==> src/rtl/cp0_timer_ctrl_pkg.sv <==
// Shared constants for the CP0 block: register numbers, exception codes
// and SR/Cause bit positions.
package cp0_timer_ctrl_pkg;

    localparam logic [4:0] REG_BADVADDR = 5'd8;
    localparam logic [4:0] REG_COUNT    = 5'd9;
    localparam logic [4:0] REG_COMPARE  = 5'd11;
    localparam logic [4:0] REG_SR       = 5'd12;
    localparam logic [4:0] REG_CAUSE    = 5'd13;
    localparam logic [4:0] REG_EPC      = 5'd14;
    localparam logic [4:0] REG_PRID     = 5'd15;

    localparam logic [4:0] EXC_INT     = 5'd0;
    localparam logic [4:0] EXC_ADEL    = 5'd4;
    localparam logic [4:0] EXC_ADES    = 5'd5;
    localparam logic [4:0] EXC_SYSCALL = 5'd8;
    localparam logic [4:0] EXC_RI      = 5'd10;
    localparam logic [4:0] EXC_OV      = 5'd12;

    localparam int SR_IE      = 0;
    localparam int SR_EXL     = 1;
    localparam int IM_LO      = 8;
    localparam int IM_HI      = 15;
    localparam int IP_LO      = 8;
    localparam int IP_HI      = 15;
    localparam int IP_SW_HI   = 9;
    localparam int CAUSE_BD   = 31;
    localparam int EXCCODE_LO = 2;
    localparam int EXCCODE_HI = 6;

    // Address-error exceptions are the only ones that latch BadVAddr.
    function automatic logic is_addr_exc(input logic [4:0] code);
        return (code == EXC_ADEL) || (code == EXC_ADES);
    endfunction

endpackage

==> src/rtl/cp0_count_timer.sv <==
// Count/Compare timer: prescaled Count, Compare match, sticky TI flag.
module cp0_count_timer #(
    parameter int COUNT_DIV = 2
) (
    input  logic        clk,
    input  logic        reset,
    input  logic        count_we_i,
    input  logic        compare_we_i,
    input  logic [31:0] wd_i,
    output logic [31:0] count_o,
    output logic [31:0] compare_o,
    output logic        ti_o
);

    localparam logic [3:0] PRESC_MAX = 4'(COUNT_DIV - 1);

    logic [3:0]  presc_q, presc_d;
    logic [31:0] count_q, count_d;
    logic [31:0] compare_q, compare_d;
    logic        ti_q, ti_d;
    logic        tick;

    always_comb begin
        tick      = (presc_q == PRESC_MAX);
        presc_d   = tick ? 4'd0 : presc_q + 4'd1;
        count_d   = tick ? count_q + 32'd1 : count_q;
        compare_d = compare_q;
        ti_d      = ti_q;
        if (tick && ((count_q + 32'd1) == compare_q))
            ti_d = 1'b1;
        // A Count write restarts the prescaler and suppresses this cycle's match.
        if (count_we_i) begin
            presc_d = 4'd0;
            count_d = wd_i;
            ti_d    = ti_q;
        end
        if (compare_we_i) begin
            compare_d = wd_i;
            ti_d      = 1'b0;
        end
    end

    always_ff @(posedge clk) begin
        if (reset) begin
            presc_q   <= 4'd0;
            count_q   <= 32'd0;
            compare_q <= 32'd0;
            ti_q      <= 1'b0;
        end else begin
            presc_q   <= presc_d;
            count_q   <= count_d;
            compare_q <= compare_d;
            ti_q      <= ti_d;
        end
    end

    assign count_o   = count_q;
    assign compare_o = compare_q;
    assign ti_o      = ti_q;

endmodule

==> src/rtl/cp0_timer_ctrl.sv <==
// Coprocessor 0 beside the M stage: exception/interrupt arbitration,
// SR/Cause/EPC/BadVAddr/PRId and the Count/Compare timer.
module cp0_timer_ctrl
    import cp0_timer_ctrl_pkg::*;
#(
    parameter int          HW_INT_N  = 5,
    parameter int          COUNT_DIV = 2,
    parameter logic [31:0] SR_INIT   = 32'h0000FF11,
    parameter logic [31:0] PRID      = 32'h0001BF52
) (
    input  logic                clk,
    input  logic                reset,
    input  logic [4:0]          addr,
    input  logic                we,
    input  logic [31:0]         wd,
    input  logic [31:0]         pc4_m,
    input  logic [4:0]          exc_code_m,
    input  logic                exc_bd,
    input  logic [31:0]         bad_vaddr_m,
    input  logic                eret,
    input  logic [HW_INT_N-1:0] hw_int,
    output logic                exc_handle,
    output logic [31:0]         epc,
    output logic [31:0]         data_out,
    output logic                timer_irq
);

    logic [31:0] sr_q, sr_d;
    logic [31:0] cause_q, cause_d;
    logic [31:0] epc_q, epc_d;
    logic [31:0] badvaddr_q, badvaddr_d;
    logic [31:0] count, compare;
    logic        ti;
    logic [4:0]  hw_ext;
    logic [7:0]  ip_now;
    logic        irq_pending;
    logic [4:0]  exc_code_rec;
    logic        unused_pc_lsb;

    generate
        for (genvar gi = 0; gi < 5; gi++) begin : g_hw
            if (gi < HW_INT_N) begin : g_used
                assign hw_ext[gi] = hw_int[gi];
            end else begin : g_tied
                assign hw_ext[gi] = 1'b0;
            end
        end
    endgenerate

    assign unused_pc_lsb = ^pc4_m[1:0];

    cp0_count_timer #(.COUNT_DIV(COUNT_DIV)) u_timer (
        .clk          (clk),
        .reset        (reset),
        .count_we_i   (we && (addr == REG_COUNT)),
        .compare_we_i (we && (addr == REG_COMPARE)),
        .wd_i         (wd),
        .count_o      (count),
        .compare_o    (compare),
        .ti_o         (ti)
    );

    assign ip_now       = {ti, hw_ext, cause_q[IP_SW_HI:IP_LO]};
    assign irq_pending  = sr_q[SR_IE] & (|(ip_now & sr_q[IM_HI:IM_LO]));
    assign exc_handle   = ~sr_q[SR_EXL] & (irq_pending | (exc_code_m != EXC_INT));
    assign exc_code_rec = irq_pending ? EXC_INT : exc_code_m;

    always_comb begin
        sr_d                   = sr_q;
        cause_d                = cause_q;
        epc_d                  = epc_q;
        badvaddr_d             = badvaddr_q;
        cause_d[IP_HI:IP_LO]   = ip_now;
        if (exc_handle) begin
            epc_d                          = {pc4_m[31:2], 2'b00} - (exc_bd ? 32'd8 : 32'd4);
            sr_d[SR_EXL]                   = 1'b1;
            cause_d[EXCCODE_HI:EXCCODE_LO] = exc_code_rec;
            cause_d[CAUSE_BD]              = exc_bd;
            if (is_addr_exc(exc_code_rec))
                badvaddr_d = bad_vaddr_m;
        end else if (eret) begin
            sr_d[SR_EXL] = 1'b0;
        end else if (we) begin
            case (addr)
                REG_SR:    sr_d = wd;
                REG_CAUSE: cause_d[IP_SW_HI:IP_LO] = wd[IP_SW_HI:IP_LO];
                REG_EPC:   epc_d = wd;
                default:   ;
            endcase
        end
    end

    always_ff @(posedge clk) begin
        if (reset) begin
            sr_q       <= SR_INIT;
            cause_q    <= 32'd0;
            epc_q      <= 32'd0;
            badvaddr_q <= 32'd0;
        end else begin
            sr_q       <= sr_d;
            cause_q    <= cause_d;
            epc_q      <= epc_d;
            badvaddr_q <= badvaddr_d;
        end
    end

    always_comb begin
        case (addr)
            REG_BADVADDR: data_out = badvaddr_q;
            REG_COUNT:    data_out = count;
            REG_COMPARE:  data_out = compare;
            REG_SR:       data_out = sr_q;
            REG_CAUSE:    data_out = cause_q;
            REG_EPC:      data_out = epc_q;
            REG_PRID:     data_out = PRID;
            default:      data_out = 32'd0;
        endcase
    end

    assign epc       = epc_q;
    assign timer_irq = ti;

endmodule
==> config.mk <==
export PLATFORM = asap7
export DESIGN_NAME = cp0_timer_ctrl
export DESIGN_NICKNAME = d
export VERILOG_FILES = /design/src/rtl/cp0_timer_ctrl_pkg.sv /design/src/rtl/cp0_count_timer.sv /design/src/rtl/cp0_timer_ctrl.sv
export SDC_FILE = /design/constraint.sdc
export NUM_CORES = 1
export LEC_CHECK = 0
export ABC_CLOCK_PERIOD_IN_PS = 866
export BUFFER_PORTS_ARGS = -buffer_cell BUFx2_ASAP7_75t_R
export CAP_MARGIN = 20
export CORE_ASPECT_RATIO = 1.2
export CORE_MARGIN = 2.5
export CORE_UTILIZATION = 55
export CORNER = BC
export DETAILED_ROUTE_END_ITERATION = 10
export GPL_TIMING_DRIVEN = 1
export PLACE_DENSITY = 0.87
export REMOVE_ABC_BUFFERS = 1
export SYNTH_ARGS = -nofsm -noshare
export SYNTH_HDL_FRONTEND = slang
export SYNTH_HIERARCHICAL = 1
export SYNTH_MINIMUM_KEEP_SIZE = 0
export SYNTH_SLANG_ARGS = --single-unit
==> constraint.sdc <==
# times in ps, capacitances in fF
create_clock -name clk -period 866 [get_ports clk]
set_input_delay 86.6 -clock clk [delete_from_list [all_inputs] [get_ports clk]]
set_output_delay 86.6 -clock clk [all_outputs]
set_load 3 [all_outputs]
==> asap7_excerpts/config.mk <==
# Excerpt of asap7/config.mk
# A value set with ?= is a default, which the design's own settings replace.
export DONT_USE_CELLS          = *x1p*_ASAP7* *xp*_ASAP7*
export DONT_USE_CELLS          += SDF* ICG*
export IO_PLACER_H             ?= M4
export IO_PLACER_V             ?= M5
export PLACE_DENSITY ?= 0.60
export MIN_ROUTING_LAYER       ?= M2
export MIN_CLK_ROUTING_LAYER   ?= M4
export MAX_ROUTING_LAYER       ?= M7
==> asap7_excerpts/tech.lef <==
# Excerpt of asap7/lef/asap7_tech_1x_201209.lef
LAYER M2
  TYPE ROUTING ;
  DIRECTION HORIZONTAL ;
  WIDTH 0.018 ;
  PITCH 0.045 0.036 ;
END M2
LAYER M3
  TYPE ROUTING ;
  DIRECTION VERTICAL ;
  PITCH 0.036 ;
  WIDTH 0.018 ;
END M3
LAYER M4
  TYPE ROUTING ;
  DIRECTION HORIZONTAL ;
  PITCH 0.048 ;
  WIDTH 0.024 ;
END M4
LAYER M5
  TYPE ROUTING ;
  DIRECTION VERTICAL ;
  PITCH 0.048 ;
  WIDTH 0.024 ;
END M5
LAYER M6
  TYPE ROUTING ;
  DIRECTION HORIZONTAL ;
  PITCH 0.064 ;
  WIDTH 0.032 ;
END M6
LAYER M7
  TYPE ROUTING ;
  DIRECTION VERTICAL ;
  PITCH 0.064 ;
  WIDTH 0.032 ;
  TYPE ROUTING ;
  DIRECTION VERTICAL ;
END M7
# Excerpt of asap7/lef/asap7sc7p5t_28_R_1x_220121a.lef
SITE asap7sc7p5t
  CLASS CORE ;
  SIZE 0.054 BY 0.270 ;
END asap7sc7p5t
==> asap7_excerpts/setRC.tcl <==
# Excerpt of asap7/setRC.tcl
# kohm/um and fF/um, for estimates until the routed wires are extracted.
set_layer_rc -layer M2 -resistance 4.62311E-02 -capacitance 1.84542E-01
set_layer_rc -layer M3 -resistance 3.63251E-02 -capacitance 1.53955E-01
set_layer_rc -layer M4 -resistance 2.03083E-02 -capacitance 1.89434E-01
set_layer_rc -layer M5 -resistance 1.93005E-02 -capacitance 1.71593E-01
set_layer_rc -layer M6 -resistance 1.18619E-02 -capacitance 1.76146E-01
set_layer_rc -layer M7 -resistance 1.25311E-02 -capacitance 1.47030E-01
set_wire_rc -signal -resistance 3.23151E-02 -capacitance 1.73323E-01
set_wire_rc -clock -resistance 5.13971E-02 -capacitance 1.44549E-01
==> asap7_excerpts/cells.lib <==
/* Parts of the Liberty data used for synthesis and timing (excerpt, values as in the source). It
   holds, for a selection of cell families, the type with the most instances after synthesis. Some
   cells of the worst setup path after synthesis are included. Some of that path's arcs have their
   delay table, in full. The other tables are samples, cut to their first index points. Units and
   nominal conditions, the same in each file, are given once. Everything else is left out. */
/* asap7/lib/NLDM/asap7sc7p5t_INVBUF_RVT_FF_nldm_220122.lib.gz */
library (asap7sc7p5t_INVBUF_RVT_FF_nldm_211120) {
  delay_model : table_lookup;
  capacitive_load_unit (1,ff);
  leakage_power_unit : "1pW";
  time_unit : "1ps";
  voltage_unit : "1V";
  nom_temperature : 0;
  nom_voltage : 0.77;
  operating_conditions (PVT_0P77V_0C) {
    process : 1;
    temperature : 0;
    voltage : 0.77;
  }
  lu_table_template (delay_template_7x7_x1) {
    variable_1 : input_net_transition;
    variable_2 : total_output_net_capacitance;
  }
  cell (INVx1_ASAP7_75t_R) {
    area : 0.04374;
    leakage_power () {
      value : 32.6162;
    }
    pin (Y) {
      direction : output;
      function : "!A";
      timing () {
        related_pin : "A";
        timing_sense : negative_unate;
        timing_type : combinational;
        cell_rise (delay_template_7x7_x1) {
          index_1 ("5, 10, 20, 40, 80, 160, 320");
          index_2 ("0.72, 1.44, 2.88, 5.76, 11.52, 23.04, 46.08");
          values ( \
            "5.14806, 7.10554, 10.9386, 18.4988, 33.611, 63.8098, 124.057", \
            "6.61307, 8.77241, 12.5882, 20.1878, 35.2695, 65.3812, 125.717", \
            "8.68634, 11.5546, 16.0743, 23.6779, 38.7117, 68.7532, 129.057", \
            "11.5826, 15.3862, 21.4407, 30.6086, 45.8807, 76.0423, 136.01", \
            "15.5679, 20.7902, 28.861, 41.2033, 59.6935, 89.9615, 149.886", \
            "21.3729, 28.3053, 39.0587, 55.8996, 80.5968, 117.616, 178.899", \
            "30.1036, 39.2435, 53.6985, 75.924, 109.691, 159.007, 233.942" \
          );
        }
      }
    }
    pin (A) {
      direction : input;
      capacitance : 0.683716;
    }
  }
}
/* asap7/lib/NLDM/asap7sc7p5t_OA_RVT_FF_nldm_211120.lib.gz */
library (asap7sc7p5t_OA_RVT_FF_nldm_211120) {
  lu_table_template (delay_template_7x7_x1) {
    variable_1 : input_net_transition;
    variable_2 : total_output_net_capacitance;
  }
  power_lut_template (power_template_7x7_x1) {
    variable_1 : input_transition_time;
    variable_2 : total_output_net_capacitance;
  }
  cell (OA211x2_ASAP7_75t_R) {
    area : 0.11664;
    leakage_power () {
      value : 109.87;
    }
    pin (Y) {
      direction : output;
      function : "(A1 * B * C) + (A2 * B * C)";
      timing () {
        related_pin : "A2";
        timing_sense : positive_unate;
        timing_type : combinational;
        cell_rise (delay_template_7x7_x1) {
          index_1 ("5, 10, 20, 40, 80, 160, 320");
          index_2 ("1.44, 2.88, 5.76, 11.52, 23.04, 46.08, 92.16");
          values ( \
            "18.9111, 21.8162, 26.5838, 34.8816, 50.3888, 80.7696, 141.318", \
            "20.1129, 22.9737, 27.7527, 36.0549, 51.5741, 81.9599, 142.505", \
            "22.9453, 25.7867, 30.5321, 38.8452, 54.363, 84.7548, 145.299", \
            "27.1119, 30.025, 34.8583, 43.2293, 58.7488, 89.155, 149.69", \
            "32.6219, 35.5712, 40.3539, 48.7718, 64.4179, 94.6897, 155.235", \
            "39.4536, 42.5448, 47.4759, 55.8553, 71.3019, 101.83, 162.8", \
            "46.9793, 50.5688, 55.9108, 64.4178, 79.9868, 110.3, 170.976" \
          );
        }
      }
      internal_power () {
        related_pin : "C";
        when : "(!A1 * A2 * B)";
        rise_power (power_template_7x7_x1) {
          index_1 ("5, 10");
          index_2 ("1.44, 2.88");
          values ( \
            "0.241871, 0.248194", \
            "0.239628, 0.245737" \
          );
        }
      }
    }
    pin (A1) {
      direction : input;
      capacitance : 0.541166;
    }
    pin (A2) {
      direction : input;
      capacitance : 0.570419;
    }
    pin (B) {
      direction : input;
      capacitance : 0.437017;
    }
    pin (C) {
      direction : input;
      capacitance : 0.447261;
    }
  }
}
/* asap7/lib/NLDM/asap7sc7p5t_SIMPLE_RVT_FF_nldm_211120.lib.gz */
library (asap7sc7p5t_SIMPLE_RVT_FF_nldm_250407) {
  lu_table_template (delay_template_7x7) {
    variable_1 : input_net_transition;
    variable_2 : total_output_net_capacitance;
  }
  cell (AND5x1_ASAP7_75t_R) {
    area : 0.11664;
    pin (Y) {
      direction : output;
      function : "(A * B * C * D * E)";
      timing () {
        related_pin : "D";
        timing_sense : positive_unate;
        timing_type : combinational;
        cell_rise (delay_template_7x7) {
          index_1 ("5, 10, 20, 40, 80, 160, 320");
          index_2 ("5.76, 11.52, 23.04, 46.08, 92.16, 184.32, 368.64");
          values ( \
            "42.9185, 58.836, 89.3039, 149.713, 270.381, 511.611, 994.218", \
            "43.6827, 59.6158, 90.0994, 150.503, 271.18, 512.439, 995.012", \
            "45.0067, 60.9195, 91.405, 151.814, 272.504, 513.751, 996.309", \
            "47.126, 63.0928, 93.5832, 153.995, 274.685, 515.939, 998.502", \
            "50.1902, 66.3245, 96.971, 157.379, 278.068, 519.279, 1001.85", \
            "54.5747, 70.8644, 101.591, 162.296, 282.972, 524.229, 1006.7", \
            "60.6272, 77.1725, 108.086, 168.774, 289.742, 531.013, 1013.56" \
          );
        }
      }
    }
    pin (A) {
      direction : input;
      capacitance : 0.565781;
    }
    pin (B) {
      direction : input;
      capacitance : 0.521039;
    }
    pin (C) {
      direction : input;
      capacitance : 0.519626;
    }
    pin (D) {
      direction : input;
      capacitance : 0.519304;
    }
    pin (E) {
      direction : input;
      capacitance : 0.560405;
    }
  }
  cell (NAND2x1_ASAP7_75t_R) {
    area : 0.08748;
    cell_leakage_power : 73.0228;
    leakage_power () {
      value : 73.0228;
    }
    pin (Y) {
      direction : output;
      function : "(!A) + (!B)";
    }
    pin (A) {
      direction : input;
      capacitance : 1.07898;
    }
    pin (B) {
      direction : input;
      capacitance : 1.08055;
    }
  }
}
/* asap7/lib/NLDM/asap7sc7p5t_SEQ_RVT_FF_nldm_220123.lib */
library (asap7sc7p5t_SEQ_RVT_FF_nldm_220123) {
  power_lut_template (passive_power_template_7x1) {
    variable_1 : input_transition_time;
  }
  cell (DFFHQNx1_ASAP7_75t_R) {
    area : 0.2916;
    leakage_power () {
      value : 150.698;
    }
    pin (QN) {
      direction : output;
      function : "IQN";
    }
    pin (CLK) {
      direction : input;
      capacitance : 0.52201;
      internal_power () {
        when : "(!D * !QN)";
        fall_power (passive_power_template_7x1) {
          index_1 ("5, 10");
          values ( \
            "0.729938, 0.724046" \
          );
        }
      }
    }
    pin (D) {
      direction : input;
      capacitance : 0.62135;
    }
    ff (IQN,IQNN) {
      clocked_on : "CLK";
      next_state : "!D";
    }
  }
}
### Cells and area after synthesis, for the excerpt's cell types

Cells by type
* DFFHQNx1: number 179, area of all instances 52.196 µm²
* INVx1: number 140, area of all instances 6.124 µm²
* OA211x2: number 137, area of all instances 15.980 µm²
* NAND2x1: number 118, area of all instances 10.323 µm²
* AND5x1: number 6, area of all instances 0.700 µm²
* types not in the excerpt (34): number 688, area of all instances 74.139 µm²
* total: number 1268, area of all instances 159.461 µm²

### Cell delays on the worst setup path before layout

Ideal clock, no wire load.

* kind: in2reg
* arrival at the input port: 86.6 ps

Arc by arc
* INVx1: arc A->Y, edge in and out rise->fall, slew at the input 0.0 ps, load capacitance 1.81 fF, cell delay 5.7 ps, output arrival 92.3 ps
* AND3x1: arc C->Y, edge in and out fall->fall, slew at the input 9.5 ps, load capacitance 1.27 fF, cell delay 14.4 ps, output arrival 106.7 ps
* AND3x1: arc C->Y, edge in and out fall->fall, slew at the input 8.7 ps, load capacitance 3.40 fF, cell delay 19.4 ps, output arrival 126.1 ps
* BUFx2: arc A->Y, edge in and out fall->fall, slew at the input 18.8 ps, load capacitance 7.69 fF, cell delay 26.1 ps, output arrival 152.2 ps
* AND2x2: arc B->Y, edge in and out fall->fall, slew at the input 22.0 ps, load capacitance 0.58 fF, cell delay 17.9 ps, output arrival 170.1 ps
* BUFx2: arc A->Y, edge in and out fall->fall, slew at the input 5.5 ps, load capacitance 5.06 fF, cell delay 18.6 ps, output arrival 188.7 ps
* INVx1: arc A->Y, edge in and out fall->rise, slew at the input 15.6 ps, load capacitance 5.10 fF, cell delay 20.4 ps, output arrival 209.1 ps
* AND2x2: arc A->Y, edge in and out rise->rise, slew at the input 32.8 ps, load capacitance 4.39 fF, cell delay 23.8 ps, output arrival 233.0 ps
* AND5x1: arc A->Y, edge in and out rise->rise, slew at the input 17.6 ps, load capacitance 0.61 fF, cell delay 27.5 ps, output arrival 260.5 ps
* AND4x1: arc B->Y, edge in and out rise->rise, slew at the input 11.7 ps, load capacitance 0.52 fF, cell delay 20.8 ps, output arrival 281.3 ps
* AND5x1: arc D->Y, edge in and out rise->rise, slew at the input 9.2 ps, load capacitance 0.66 fF, cell delay 29.4 ps, output arrival 310.7 ps
* AND4x1: arc A->Y, edge in and out rise->rise, slew at the input 12.0 ps, load capacitance 0.57 fF, cell delay 20.1 ps, output arrival 330.8 ps
* OA211x2: arc A2->Y, edge in and out rise->rise, slew at the input 9.5 ps, load capacitance 0.62 fF, cell delay 18.4 ps, output arrival 349.2 ps

* arrival: 349.2 ps
* data required time: 850.8 ps
* setup slack: 501.6 ps

==> flow_metrics.py <==
metrics = {
    "yosys": {
        "ys_types": 39,
        "ys.warnings.count": 33,
        "async_flop_share_pct": 0,
        "synth.avg_cell_area_um2": 0.126,
        "synth_area_leaders": "DFFHQNx1 33%, OA211x2 10%, NAND2x1 6.5%, AO21x1 4.6%, BUFx2 4.0%",
        "yosysTopAreaCell": "DFFHQNx1",
        "synth_xor_area_share_pct": 5.75,
        "synth-seq-cells": 179,
        "synthCells": 1268,
        "yosys.area_share.simple_pct": 21.4,
        "synth_comb_area_leader": "compound AO/OA/AOI/OAI gates",
        "ys_seq_area_share_pct": 32.7,
        "synth_top_area_share_pct": 32.7,
        "synthesis.area_um2": 159,
        "ys.flop_type": "DFFHQNx1",
        "synth_fa_ha_area_share_pct": 0,
        "synth-compound-area-share_pct": 31.7,
    },
    "sta": {
        "rsz0062_at_grt": "no",
        "hold_slack_ps": 37.0,
        "finalHoldViolations": 0,
        "max_slew_margin_pct": 5.03,
        "min_period_ps": 525,
        "fmax_mhz": 1910,
        "clock_skew_ps": 4.88,
        "finalSetupViolations": 0,
        "worst_pin_slew_ps": 304,
        "slew_violations": 0,
        "fin_tns_setup_ps": 0,
        "fin_crit_sh_pct": 60.6,
    },
    "critical_path": {
        "critPathCaptureType": "register",
        "cp_num_buf_inv": 3,
        "critPathKind": "input port to register",
        "slowest_stage": "INVx1",
        "cp-start-kind": "input port",
        "cp_top_family": "simple AND/OR/NAND/NOR gates",
        "cp_cell_sequence": "BUFx2 > INVx1 > AND3x1 > AND2x2 > INVx1 > AND2x2 > AND5x1 > AND4x1 > AND5x1 > AND4x1 > OA211x2",
        "cp_data_arrival_time_ps": 576,
        "crit_path_max_incr_delay_ps": 89,
        "required_ps": 917,
        "cp_max_fo": 34,
    },
    "global_route": {
        "grt_max_degree": 86,
        "grt_use_total_pct": 10.4,
        "grt_pass1_vias": 11641,
        "overflow": 0,
        "grt_pass1_wl_mm": 6.50,
    },
    "power": {
        "p_comb_share_pct": 13.8,
        "intPower_mw": 0.523,
        "netSwitchingFraction_pct": 26.4,
        "pwr-share-seq_pct": 46.0,
        "p_leak_nw": 115,
        "clock_power_share_pct": 40.2,
        "ir_drop_mv": 1.78,
        "p_per_area_mw_per_mm2": 4050,
        "power.switching_mw": 0.188,
    },
    "clock_network": {
        "cts_tree": "done",
        "clockRootBuffer": "BUFx4",
        "clkSinkCount": 179,
        "clock_latency_ps": 64,
        "clockBufferDepth": 2,
        "h-tree-depth": 4,
        "clkTransAtPathRegs_ps": 14,
        "post-cts-setup-buffers": 0,
        "ctsHoldBuffers": 0,
        "ctsResizeCount": 0,
        "cts_inserted_buffers": 17,
    },
    "detailed_routing": {
        "wl_per_cell_um": 2.92,
        "viasPerCell": 8.59,
        "drt_pass1_iterations": 4,
        "ant_nets": 0,
        "wirelength_mm": 4.46,
        "drc": 0,
        "vias": 13101,
        "drtIter0Drc": 464,
    },
    "cells_and_area": {
        "nets": 1493,
        "fillers": 1402,
        "syn2layout_area_growth_pct": 10.1,
        "layout-drive-gt1-share_pct": 39.7,
        "layout_common_cells": "179 x DFFHQNx1, 179 x BUFx2, 138 x INVx1",
        "diodes": 0,
    },
    "die": {
        "fp.dieW_um": 20.5,
        "rows": 68,
        "io_pins": 182,
        "start_util_pct": 56.0,
        "dieArea_um2": 486,
        "core-area_um2": 285,
        "die_y_um": 23.7,
    },
    "placement": {
        "gp_congestion": 0.604,
        "hpwlAfterDp_mm": 3.17,
        "io_buffer_count": 179,
    },
    "outcome": {
        "status": "complete, no violations",
    },
    "run": {
        "max_cap_viol_count": 0,
    },
    "worst_hold_path": {
        "hold_path_class": "input port to register",
    },
}
==> power by group through the flow <==
stage / logic (mW) / registers [mW] / clock network [mW]
after CTS: 0.0975 / 0.327 / 0.285
final: 0.0981 / 0.327 / 0.286
after global routing: 0.102 / 0.327 / 0.293
after floorplan: 0.0610 / 0.336 / 0
after global placement: 0.0959 / 0.337 / 0
after detailed placement: 0.0973 / 0.337 / 0
==> synthesized netlist by cell type (24+ instances only) <==
cell type and n:
OR2x2 32, AND2x2 38, INVx1 140, OAI22x1 24
NOR2x1 31, OR4x1 30, NAND2x1 118, OR3x1 64
AO221x1 24, OA21x2 46, XNOR2x2 38, OAI21x1 39
AND3x1 30, OA211x2 137, AO21x1 83, DFFHQNx1 179
BUFx2 87
==> routing by layer <==
metal / routed length, um / GRT usage [%] / share of wire, %
M7: 13 / 0.278 / 0.29
M6: 1 / 0 / 0.022
M5: 254 / 3.96 / 5.7
M4: 648 / 4.26 / 15
M3: 2130 / 21.2 / 48
M2: 1410 / 21.2 / 32
==> sequential cells by signal, indices dropped and copies added (netlist names) <==
name and flops:
sr_q 32, u_timer/count_o 32, u_timer/presc_q 4, u_timer/ti_o 1, badvaddr_q 32, cause_q 14
u_timer/compare_o 32, epc 32
==> layout make-up <==
class                      count  area [um2]  share of cell area (%)
timing repair buffer         185        13.7                    7.83
inverter                     140        6.15                    3.50
sequential                   179        52.2                    29.7
clock inverter                 7       0.904                   0.515
tap                          136        3.97                    2.26
clock buffer                  24        4.77                    2.72
multi-input combinational    854        93.9                    53.5
==> final timing paths <==
path / from / endpoint / slack, ps / cells past startpoint
max reg2reg: u_timer/ti_o / sr_q[14] / 465 / 9
min: hw_int[4] / cause_q[14] / 37 / 2
min reg2reg: sr_q[4] / sr_q[4] / 49 / 2
max: addr[1] / u_timer/ti_o / 341 / 11
==> per-stage QoR <==
step | instance area [um2] | setup WS [ps] | total power, mW | cells | util (%)
global route | 176 | 335 | 0.722 | 1525 | 61.7
detailed placement | 170 | 291 | 0.434 | 1494 | 59.7
floorplan | 152 | 401 | 0.397 | 1173 | -
finish | 176 | 341 | 0.711 | 1525 | 61.7
global placement | 170 | 292 | 0.433 | 1493 | 59.6
CTS | 176 | 356 | 0.710 | 1525 | 61.7
==> kinds of logic (layout without fill, tap and decap cells) <==
| family | Yosys count | in the layout |
|---|---|---|
| flip-flops | 179 | 179 |
| buffers and inverters | 235 | 356 |
| AO/OA/AOI/OAI | 425 | 425 |
| XOR/XNOR | 57 | 57 |
| AND/OR/NAND/NOR | 372 | 372 |
Power figures use the tool's default switching activity.
